[config.mk]
export PLATFORM = asap7
export DESIGN_NAME = gpout_pad_arbiter
export DESIGN_NICKNAME = d
export VERILOG_FILES = /design/src/rtl/gpout_pad_arbiter.sv
export SDC_FILE = /design/constraint.sdc
export NUM_CORES = 1
export LEC_CHECK = 0
export BUFFER_PORTS_ARGS = -buffer_cell BUFx2_ASAP7_75t_R
export CAP_MARGIN = 20
export CORE_MARGIN = 2.5
export CORE_UTILIZATION = 30
export CORNER = TC
export CTS_CLUSTER_SIZE = 12
export DETAILED_ROUTE_END_ITERATION = 8
export GPL_TIMING_DRIVEN = 0
export HOLD_SLACK_MARGIN = 6.0
export SKIP_CTS_REPAIR_TIMING = 1
export SLEW_MARGIN = 5
export SYNTH_ARGS = -nofsm -noshare
export SYNTH_HDL_FRONTEND = slang
export SYNTH_SLANG_ARGS = --single-unit
[constraint.sdc]
# times in ps, capacitances in fF
create_clock -name clk -period 295 [get_ports clk]
set_clock_uncertainty 5 [all_clocks]
set_input_delay 44.25 -clock clk [delete_from_list [all_inputs] [get_ports clk]]
set_output_delay 44.25 -clock clk [all_outputs]
set_load 2 [all_outputs]
[src/rtl/gpout_pad_arbiter.sv]
`default_nettype none
// +------------------------------------------------------------------------+
// | gpout_pad_arbiter: round-robin owner select for one shared output pad.  |
// | Optional hold-time preemption via GPOUT_ARB_PREEMPT_EN.  Rev 1.0        |
// +------------------------------------------------------------------------+
module gpout_pad_arbiter #(
  parameter int   NUM_REQ  = 4,
  parameter int   HOLD_MAX = 16,
  parameter logic IDLE_VAL = 1'b0
) (
  input  logic               clk,
  input  logic               reset,
  input  logic [NUM_REQ-1:0] req,
  input  logic [NUM_REQ-1:0] req_data,
  output logic [NUM_REQ-1:0] gnt,
  output logic               busy,
  output logic               pad_out
);

  localparam int IW = $clog2(NUM_REQ);

  typedef enum logic [1:0] {
    S_IDLE  = 2'd0,
    S_GRANT = 2'd1,
    S_GAP   = 2'd2
  } state_e;

  state_e               state_q;
  logic [IW-1:0]        owner_q;
  logic [IW-1:0]        last_owner_q;
  logic [NUM_REQ-1:0]   gnt_q;
  logic                 pad_q;

  logic [IW-1:0]        pick_d;
  logic [NUM_REQ-1:0]   pick_oh_d;
  logic [NUM_REQ-1:0]   owner_oh_d;
  logic                 release_d;
  logic                 preempt_d;

  // Walk from farthest to nearest so the nearest high bit after last_owner wins.
  always_comb begin
    pick_d = last_owner_q;
    for (int i = NUM_REQ; i >= 1; i--) begin
      int idx;
      idx = (int'(last_owner_q) + i) % NUM_REQ;
      if (req[IW'(idx)]) begin
        pick_d = IW'(idx);
      end
    end
    pick_oh_d          = '0;
    pick_oh_d[pick_d]  = 1'b1;
    owner_oh_d         = '0;
    owner_oh_d[owner_q] = 1'b1;
    release_d          = ~req[owner_q];
  end

`ifdef GPOUT_ARB_PREEMPT_EN
  localparam logic [7:0] C_HOLD_LAST = 8'(HOLD_MAX - 1);

  logic [7:0] hold_q;

  assign preempt_d = (hold_q == C_HOLD_LAST) && (|(req & ~owner_oh_d));
`else
  // Without preemption HOLD_MAX has no effect on behaviour.
  assign preempt_d = 1'b0 & (HOLD_MAX < 0);
`endif

  always_ff @(posedge clk) begin
    if (reset) begin
      state_q      <= S_IDLE;
      owner_q      <= '0;
      last_owner_q <= IW'(NUM_REQ - 1);
      gnt_q        <= '0;
      pad_q        <= IDLE_VAL;
`ifdef GPOUT_ARB_PREEMPT_EN
      hold_q       <= '0;
`endif
    end else begin
      case (state_q)
        S_IDLE, S_GAP: begin
          if (|req) begin
            state_q      <= S_GRANT;
            owner_q      <= pick_d;
            last_owner_q <= pick_d;
            gnt_q        <= pick_oh_d;
            pad_q        <= req_data[pick_d];
`ifdef GPOUT_ARB_PREEMPT_EN
            hold_q       <= '0;
`endif
          end else begin
            state_q <= S_IDLE;
            gnt_q   <= '0;
            pad_q   <= IDLE_VAL;
          end
        end
        S_GRANT: begin
          if (release_d || preempt_d) begin
            state_q <= S_GAP;
            gnt_q   <= '0;
            pad_q   <= IDLE_VAL;
          end else begin
            state_q <= S_GRANT;
            pad_q   <= req_data[owner_q];
`ifdef GPOUT_ARB_PREEMPT_EN
            if (hold_q != C_HOLD_LAST) begin
              hold_q <= hold_q + 8'd1;
            end
`endif
          end
        end
        default: begin
          state_q <= S_IDLE;
          gnt_q   <= '0;
          pad_q   <= IDLE_VAL;
        end
      endcase
    end
  end

  assign gnt     = gnt_q;
  assign busy    = (state_q == S_GRANT);
  assign pad_out = pad_q;

endmodule
`default_nettype wire

==> impl_metrics.tcl, run 1 <==
set metrics [dict create \
    run_status "finished, final reports clean" \
    worstMarginPinSlew_ps 45.6 \
    grt_first_pass_wirelength_um 352 \
    syn_avg_cell_area_um2 0.118 \
    cts-root-buf "BUFx2" \
    clkLatencyLatePin_ps 40 \
    rrSetupSlack_ps 49 \
    crit_fanout 9 \
    final_max_slew_viol_count 0 \
    coreArea_um2 33.4 \
    cts_sinks 11 \
    grt_pass1_vias 764 \
    critPathLaunchType "flop" \
    cap_violations 0 \
    rr_worst_depth 7 \
    hold_viol_final 0 \
    grt_max_degree 10 \
    synthToLayoutAreaGrowth_pct 24.6 \
    synth_nets 100 \
    synth-seq-area-share_pct 30.2 \
    nNetsFinal 120 \
    first_pass_iters 3 \
    min_path_type "primary input to flop" \
    power_density_nw_per_um2 10800 \
    p_leak_nw 10.3 \
    syn_inst 90 \
    fin_crit_ps 246 \
    cp.arrival_ps 272 \
    via_count 804 \
    die-height_um 10.9 \
    grtUsageTotal_pct 2.29 \
    rsz0062_at_grt "false" \
    worst_ir_drop_vdd_uv 5760 \
    synthesis.area_um2 10.6 \
    drc 0 \
    wl_m3_um 88 \
    endpoint_kind "flop" \
    critPathKind "flop to flop" \
    finalSetupTns_ps 0 \
    portBuffers 15 \
    grt-ovfl-total 0 \
    crit_required_ps 321 \
    highest_layer "M5" \
    synth_area_leaders "DFFHQNx1 30%, OA211x2 7.7%, INVx1 6.6%" \
    m4_length_um 19 \
    first_iter_violations 14 \
    die-width_um 10.9 \
    clk_pin_slew_ps 22 \
    rr_endpoint "gnt[2]" \
    dp_hpwl_um 186 \
    max_clock_freq_mhz 4070 \
    drive_above_1_share_pct 42.2 \
    cts_tree "built" \
    drt-total-wl_um 222 \
    placementRows 21 \
    cts_max_level 1 \
    finalCritPeriodShare_pct 83.3 \
    synthDistinctLibCells 25 \
    avgViaCountPerCell 5.32 \
    crit_end "gnt[2]" \
    timing.hold.worst.start "reset" \
    synth_top_area_share_pct 30.2 \
    diodes 0 \
    die_area_um2 120 \
    m2_length_um 109 \
    worstSetupStartpoint "owner_q[0]" \
    num_io_pins 16 \
    max_slew_margin_pct 85.7 \
    ant_nets 0 \
    r2r_start "owner_q[0]" \
    worst_slack_ps 49.1 \
    ys_ff_latch 11 \
    finalSetupViolations 0 \
    cts_inserted_buffers 3 \
    place_congestion 0.447 \
    synth_top_cell_by_area "DFFHQNx1" \
    wl_per_cell_um 1.47 \
    cts.path.max_buffers 2 \
    ys_warn_count 1 \
    post-place-ws_ps 46.3 \
    start_util_pct 31.8 \
]
==> routing by layer <==
metal / vias to the layer above / GRT usage, %
M6: 0 / 0
M4: 5 / 1.65
M3: 33 / 3.80
M7: - / 0
M5: 0 / 0.437
M2: 423 / 5.36
M1: 343 / -
==> synth_stat cells <==
master	instances
AOI21x1	1
AOI211x1	1
BUFx6f	2
AND2x2	6
DFFHQNx1	11
NOR2x1	5
OR2x2	2
BUFx2	1
AND3x1	4
OR4x1	3
AO221x1	1
AO31x2	1
INVx1	16
BUFx3	2
AOI22x1	1
OAI22x1	2
NAND3x1	1
OR3x1	3
OAI21x1	1
OA211x2	7
AO221x2	2
AND2x4	1
OA21x2	3
AO21x1	5
NAND2x1	8
==> worst min-delay path by stage <==
| stage | end | slack (ps) | cells after the start |
|---|---|---|---|
| 2_1_floorplan | gnt[2] | 34 | 1 |
| 5_1_grt | gnt[2] | 16 | 2 |
| 3_5_place_dp | gnt[2] | 63 | 2 |
| 6_report | gnt[2] | 15 | 2 |
| 4_1_cts | gnt[2] | 15 | 2 |
| 3_3_place_gp | gnt[2] | 62 | 2 |
==> sequential cells by signal, summed over array words and instances (netlist names) <==
name	flops
state_q	2
owner_q	2
pad_out	1
last_owner_q	2
gnt	4
==> layout make-up <==
| type | count | area, µm² |
|---|---|---|
| buffer | 5 | 0.539 |
| clock buffer | 4 | 0.292 |
| fill | 178 | 20.1 |
| inverter | 16 | 0.700 |
| multi-input combinational | 58 | 6.17 |
| sequential | 11 | 3.21 |
| tap | 42 | 1.22 |
| timing repair buffer | 15 | 1.09 |
==> layout by cell type (no fill, tap or decap), drive strengths merged, types with 2 or more instances in the layout <==
| cell type | count |
|---|---|
| OA211 | 7 |
| OR4 | 3 |
| OAI22 | 2 |
| OA21 | 3 |
| NOR2 | 5 |
| AO221 | 3 |
| NAND2 | 8 |
| INV | 16 |
| OR2 | 2 |
| AND2 | 7 |
| OR3 | 3 |
| DFFHQN | 11 |
| AO21 | 5 |
| BUF | 24 |
| AND3 | 4 |
==> report_power, final <==
part	internal [mW]	switching [mW]
sequential	0.0528	0.00276
clock	0.0137	0.0155
combinational	0.0289	0.0295
total	0.0955	0.0478
==> per-stage QoR <==
stage / util, % / area, µm² / instances / hold slack (ps) / total power [mW]
global placement: 38.8 / 12.9 / 147 / 62.2 / 0.116
floorplan: - / 10.6 / 90 / 34.0 / 0.105
finish: 39.6 / 13.2 / 151 / 15.4 / 0.143
CTS: 39.6 / 13.2 / 151 / 14.8 / 0.145
detailed placement: 38.8 / 12.9 / 147 / 63.3 / 0.116
global route: 39.6 / 13.2 / 151 / 16.0 / 0.148
==> critical path, cell delays in order, from the launching register on <==
cell and delay (ps):
DFFHQNx1 56, BUFx6f 24, NAND2x1 9, OA211x2 36
OR4x1 39, BUFx3 26, OR2x2 27, AOI21x1 11
==> kinds of logic (layout without fill, tap and decap cells) <==
logic type,count (synthesis),after routing,synth area share (%)
and+or+nand+nor,33,33,28.8
AOI/OAI and AO/OA,25,25,29.3
buffers and inverters,21,40,11.7
DFF,11,11,30.2
(Power assumes the default switching activity.)
==> run 2, diff against run 1 <==
--- a/config.mk
+++ b/config.mk
@@ -5,6 +5,7 @@
 export SDC_FILE = /design/constraint.sdc
 export NUM_CORES = 1
 export LEC_CHECK = 0
+export ABC_AREA = 1
 export BUFFER_PORTS_ARGS = -buffer_cell BUFx2_ASAP7_75t_R
 export CAP_MARGIN = 20
 export CORE_MARGIN = 2.5
==> constraint.sdc (replaced) <==
# times in ps, capacitances in fF
create_clock -name clk -period 210 [get_ports clk]
set_clock_uncertainty 5 [all_clocks]
set_input_delay 31.5 -clock clk [delete_from_list [all_inputs] [get_ports clk]]
set_output_delay 31.5 -clock clk [all_outputs]
set_load 2 [all_outputs]
==> run 2 against run 1 <==
Effect of this change: the flow now finishes with violations (negative setup slack); area after synthesis grew 24%; register-to-register slack lost 160 ps; count of clock-buffer cells in the layout is the same; utilization grew 1.7 points; combinational power grew to 8.5 times the previous value; routed wire length grew 20%; worst setup slack lost 160 ps; fmax shrank 23%; non-clock buffer count grew 4; via count grew 26%; largest power group unchanged.
==> impl_metrics.tcl, run 2 <==
set metrics [dict create \
    synthesis.area_um2 13.1 \
    cts_max_level 1 \
    min_path_type "primary input to flop" \
    cts-root-buf "BUFx2" \
    fill_cells 210 \
    final_cell_mix "19 x BUFx2, 18 x INVx1, 14 x NOR2x1" \
    die_area_um2 135 \
    power_density_nw_per_um2 39400 \
    total_power_mw 0.660 \
    synth-xor-area-share_pct 2.44 \
    critPathLaunchType "flop" \
    grt_first_pass_wirelength_um 424 \
    first_iter_violations 11 \
    final_common_cell "BUFx2" \
    grt_max_degree 11 \
    synth_top_cell_by_area "DFFHQNx1" \
    placementRows 23 \
    die-width_um 11.6 \
    synth-seq-area-share_pct 24.4 \
    coreArea_um2 40.6 \
    clk_pin_slew_ps 22 \
    syn_inst 118 \
    diodes 0 \
    nNetsFinal 156 \
    synth-compound-area-share_pct 30.0 \
    synth_flop_cell "DFFHQNx1" \
    synth-simple-area-share_pct 33.6 \
    drt-total-wl_um 267 \
    synthDistinctLibCells 22 \
    p_switching_mw 0.308 \
    wl_per_cell_um 1.40 \
    critPathKind "flop to flop" \
    p_int_mw 0.353 \
    final_core_util_pct 41.3 \
    finalSetupViolations 10 \
    synth_top_area_share_pct 24.4 \
    worstMarginPinSlew_ps 60.1 \
    post-place-ws_ps -112 \
    place_congestion 0.484 \
    max_slew_margin_pct 81.2 \
    p_leak_nw 13.3 \
    avgViaCountPerCell 5.32 \
    synthArstFlopShare_pct 0 \
    synth_most_common_cell "INVx1" \
    fin_crit_ps 319 \
    grtUsageTotal_pct 2.39 \
    rr_worst_depth 10 \
    endpoint_kind "flop" \
    ant_nets 0 \
    synthTopCellsByCount "21 x INVx1, 15 x NOR2x1, 11 x DFFHQNx1, 11 x OAI21x1" \
    grt-ovfl-total 0 \
    start_util_pct 32.4 \
    synth_fa_ha_area_share_pct 0 \
    dp_hpwl_um 226 \
    m4_length_um 19 \
    max_clock_freq_mhz 3130 \
    ys_ff_latch 11 \
    drive_above_1_share_pct 37.2 \
    synth_nets 128 \
    multi_input_area_um2 8.79 \
    fin_hold_ws_ps 17.3 \
    cts.path.max_buffers 2 \
    synth_area_leaders "DFFHQNx1 24%, NOR2x1 10%, OAI21x1 9.8%" \
    cts_tree "built" \
    crit_fanout 10 \
    run_status "finished, violations left" \
    largest_register_ffs 4 \
    finalSetupTns_ps -865 \
    hold_viol_final 0 \
    clkLatencyLatePin_ps 40 \
    m2_length_um 98 \
    portBuffers 15 \
    cp.arrival_ps 342 \
    cap_violations 0 \
    num_io_pins 16 \
    grt_pass1_vias 962 \
    seqCellArea_um2 3.21 \
    hold_depth 2 \
    p_comb_share_pct 74.9 \
    via_count 1016 \
    syn_avg_cell_area_um2 0.111 \
    crit_required_ps 233 \
    synthToLayoutAreaGrowth_pct 27.5 \
    switching_share_pct 46.6 \
    worst_ir_drop_vdd_uv 6540 \
    final_max_slew_viol_count 0 \
    cts_inserted_buffers 3 \
    p_clk_share_pct 6.0 \
    finalCritPeriodShare_pct 152 \
    ys_warn_count 1 \
    seqPwrFrac_pct 19.1 \
    worst_slack_ps -109 \
    first_pass_iters 3 \
    cts_sinks 11 \
    rsz0062_at_grt "true" \
    wl_m3_um 130 \
    drc 0 \
    die-height_um 11.6 \
    synth_comb_area_leader "simple AND/OR/NAND/NOR gates" \
    violations "negative setup slack" \
]
[run 2: cells by family after synthesis]
group           count (synthesis)
simple gates                   46
compound gates                 36
buf+inv                        23
flops                          11
xor+xnor                        2
[run 2: final cells by class]
cell class              instances  share of cell area (%)
well taps                      46                    8.01
repair buffers                 23                    11.1
inverters                      22                    6.18
multi-input cells              84                    52.5
clock buffers                   4                    1.74
flip-flops and latches         11                    19.1
plain buffers                   1                    1.39
[run 2: worst max-delay path, cell delays in order, from the launching register on]
cell and delay [ps]:
DFFHQNx1 59, BUFx12 34, XOR2x2 46, OAI21x1 23, INVx3 15, NOR2x2 13, AOI21x1 27, NOR2x2 25
NOR2x2 17, AO21x1 19, AND2x2 20
[run 2: metrics by stage]
step	cell area (µm²)	std cells
floorplan	13.2	118
global placement	15.6	179
detailed placement	15.6	179
CTS	15.9	183
global route	16.8	191
finish	16.8	191
[run 2: path summary, 6_finish.rpt]
check                                      from         endpoint  slack, ps
worst max-delay path            last_owner_q[0]           gnt[1]       -109
worst min-delay path                      reset  last_owner_q[0]         17
worst min register to register       state_q[1]          pad_out         75
worst max register to register  last_owner_q[0]           gnt[1]       -109
[run 2: power by group through the flow]
stage	sequential [mW]	clock [mW]	combinational, mW
finish	0.126	0.0397	0.495
global route	0.128	0.0425	0.522
global placement	0.129	0	0.433
CTS	0.126	0.0404	0.437
detailed placement	0.129	0	0.435
floorplan	0.127	0	0.382
[run 2: metal layers]
| layer | vias up | share of wire (%) | global-route usage (%) |
|---|---|---|---|
| M1 | 437 | - | - |
| M2 | 524 | 37 | 4.72 |
| M3 | 41 | 49 | 4.81 |
| M4 | 14 | 7.1 | 0.911 |
| M5 | 0 | 6.7 | 1.17 |
| M6 | 0 | 0 | 0 |
| M7 | - | 0 | 0 |
==> run 3, diff against run 2 <==
--- a/config.mk
+++ b/config.mk
@@ -8,6 +8,7 @@
 export ABC_AREA = 1
 export BUFFER_PORTS_ARGS = -buffer_cell BUFx2_ASAP7_75t_R
 export CAP_MARGIN = 20
+export CORE_ASPECT_RATIO = 0.6
 export CORE_MARGIN = 2.5
 export CORE_UTILIZATION = 30
 export CORNER = TC
==> constraint.sdc (replaced) <==
# times in ps, capacitances in fF
create_clock -name clk -period 210 [get_ports clk]
set_clock_uncertainty 5 [all_clocks]
set_input_delay 31.5 -clock clk [delete_from_list [all_inputs] [get_ports clk]]
set_output_delay 31.5 -clock clk [all_outputs]
set_load 0.5 [all_outputs]
==> run 3 against run 2 <==
Effect of this change: the flow still finishes with violations (negative setup slack); via count is 5.5% higher; sequential power hardly changed; first-iteration DRC count is 55% higher; sequential cell count stayed put; register-to-register slack hardly changed; worst setup slack worse by 0.27 ps; critical path depth stayed put; sequential share of layout area hardly changed; combinational power is 2% higher; final area hardly changed; count of clock-buffer cells in the layout stayed put; utilization is 0.59 points lower.
==> impl_metrics.tcl, run 3 (same netlist as run 2, synthesis figures left out) <==
set metrics [dict create \
    cp.arrival_ps 343 \
    final_core_util_pct 40.7 \
    cts-root-buf "BUFx2" \
    cts_sinks 11 \
    diodes 0 \
    ant_nets 0 \
    rsz0062_at_grt "true" \
    clk_pin_slew_ps 21 \
    cts_inserted_buffers 3 \
    max_clock_freq_mhz 3130 \
    die_area_um2 137 \
    drt-total-wl_um 297 \
    coreArea_um2 41.2 \
    drc 0 \
    avgViaCountPerCell 5.79 \
    switching_share_pct 46.1 \
    violations "negative setup slack" \
    critPathLaunchType "flop" \
    clkLatencyLatePin_ps 40 \
    min_path_type "primary input to flop" \
    grt_first_pass_wirelength_um 447 \
    fill_cells 219 \
    p_clk_share_pct 5.9 \
    final_max_slew_viol_count 0 \
    power_density_nw_per_um2 40200 \
    start_util_pct 31.9 \
    dp_hpwl_um 246 \
    grtUsageTotal_pct 2.54 \
    p_leak_nw 13.7 \
    worst_ir_drop_vdd_uv 6740 \
    p_switching_mw 0.310 \
    placed_area_um2 15.3 \
    nNetsFinal 160 \
    first_iter_violations 17 \
    first_pass_iters 4 \
    worstMarginPinSlew_ps 61.8 \
    cts_max_level 1 \
    placementRows 18 \
    hold_viol_final 0 \
    p_comb_share_pct 75.3 \
    crit_fanout 10 \
    die-height_um 10.1 \
    grt_pass1_vias 996 \
    p_int_mw 0.363 \
    die-width_um 13.5 \
    grt-ovfl-total 0 \
    cts.path.max_buffers 2 \
    largest_register_ffs 4 \
    final_common_cell "BUFx2" \
    max_slew_margin_pct 80.7 \
    finalSetupViolations 10 \
    drive_above_1_share_pct 39.6 \
    fin_crit_ps 319 \
    run_status "finished, violations left" \
    cts_tree "built" \
    synthToLayoutAreaGrowth_pct 27.6 \
    critPathKind "flop to flop" \
    finalCritPeriodShare_pct 152 \
    crit_required_ps 234 \
    portBuffers 15 \
    endpoint_kind "flop" \
    cap_violations 0 \
    worst_slack_ps -109 \
    wl_per_cell_um 1.61 \
    place_congestion 0.538 \
    seqPwrFrac_pct 18.8 \
    fin_area_um2 16.8 \
    via_count 1072 \
    final_cell_mix "19 x BUFx2, 17 x INVx1, 14 x NOR2x1" \
    grt_max_degree 11 \
    num_io_pins 16 \
]
==> run 3: critical path: stages, from the launching register on <==
cell and delay (ps):
DFFHQNx1 60, BUFx12 35, XOR2x2 46, OAI21x1 24, INVx3 15, NOR2x2 13
AOI21x1 26, NOR2x2 22, NOR2x2 18, AO21x1 20, AND2x2 20
==> run 3: path summary, 6_finish.rpt <==
path,from,end,cells past startpoint,slack (ps)
worst min register to register,state_q[1],pad_out,3,72
worst max register to register,last_owner_q[0],gnt[3],10,-109
worst min-delay path,reset,last_owner_q[0],2,17
worst max-delay path,last_owner_q[0],gnt[3],10,-109
==> run 3: area by class of cell <==
type	instances	area (µm²)	share of cell area (%)
sequential	11	3.21	19.1
clock buffer	4	0.292	1.74
inverter	22	1.05	6.26
tap	36	1.05	6.26
multi-input combinational	84	8.79	52.4
buffer	1	0.233	1.39
timing repair buffer	27	2.14	12.8
==> run 3: per-stage QoR <==
stage	cells	power, mW	TNS, ps	setup slack, ps	hold WS, ps
6_report	185	0.674	-867	-109	16.7
4_1_cts	173	0.598	-885	-114	16.5
3_5_place_dp	169	0.559	-895	-115	62.6
2_1_floorplan	118	0.502	-720	-94.8	38.7
5_1_grt	185	0.699	-936	-115	16.7
3_3_place_gp	169	0.554	-881	-112	63.2
==> run 3: power by group through the flow <==
stage,Combinational [mW],Sequential [mW],Clock [mW]
2_1_floorplan,0.374,0.127,0
3_3_place_gp,0.425,0.129,0
3_5_place_dp,0.429,0.130,0
4_1_cts,0.431,0.127,0.0404
5_1_grt,0.530,0.128,0.0421
6_report,0.507,0.126,0.0399
==> run 3: per-layer routing <==
layer | wire (µm) | track usage [%]
M7 | 0 | 0
M3 | 122 | 4.22
M4 | 36 | 1.34
M6 | 0 | 0
M2 | 120 | 5.66
M5 | 18 | 1.31
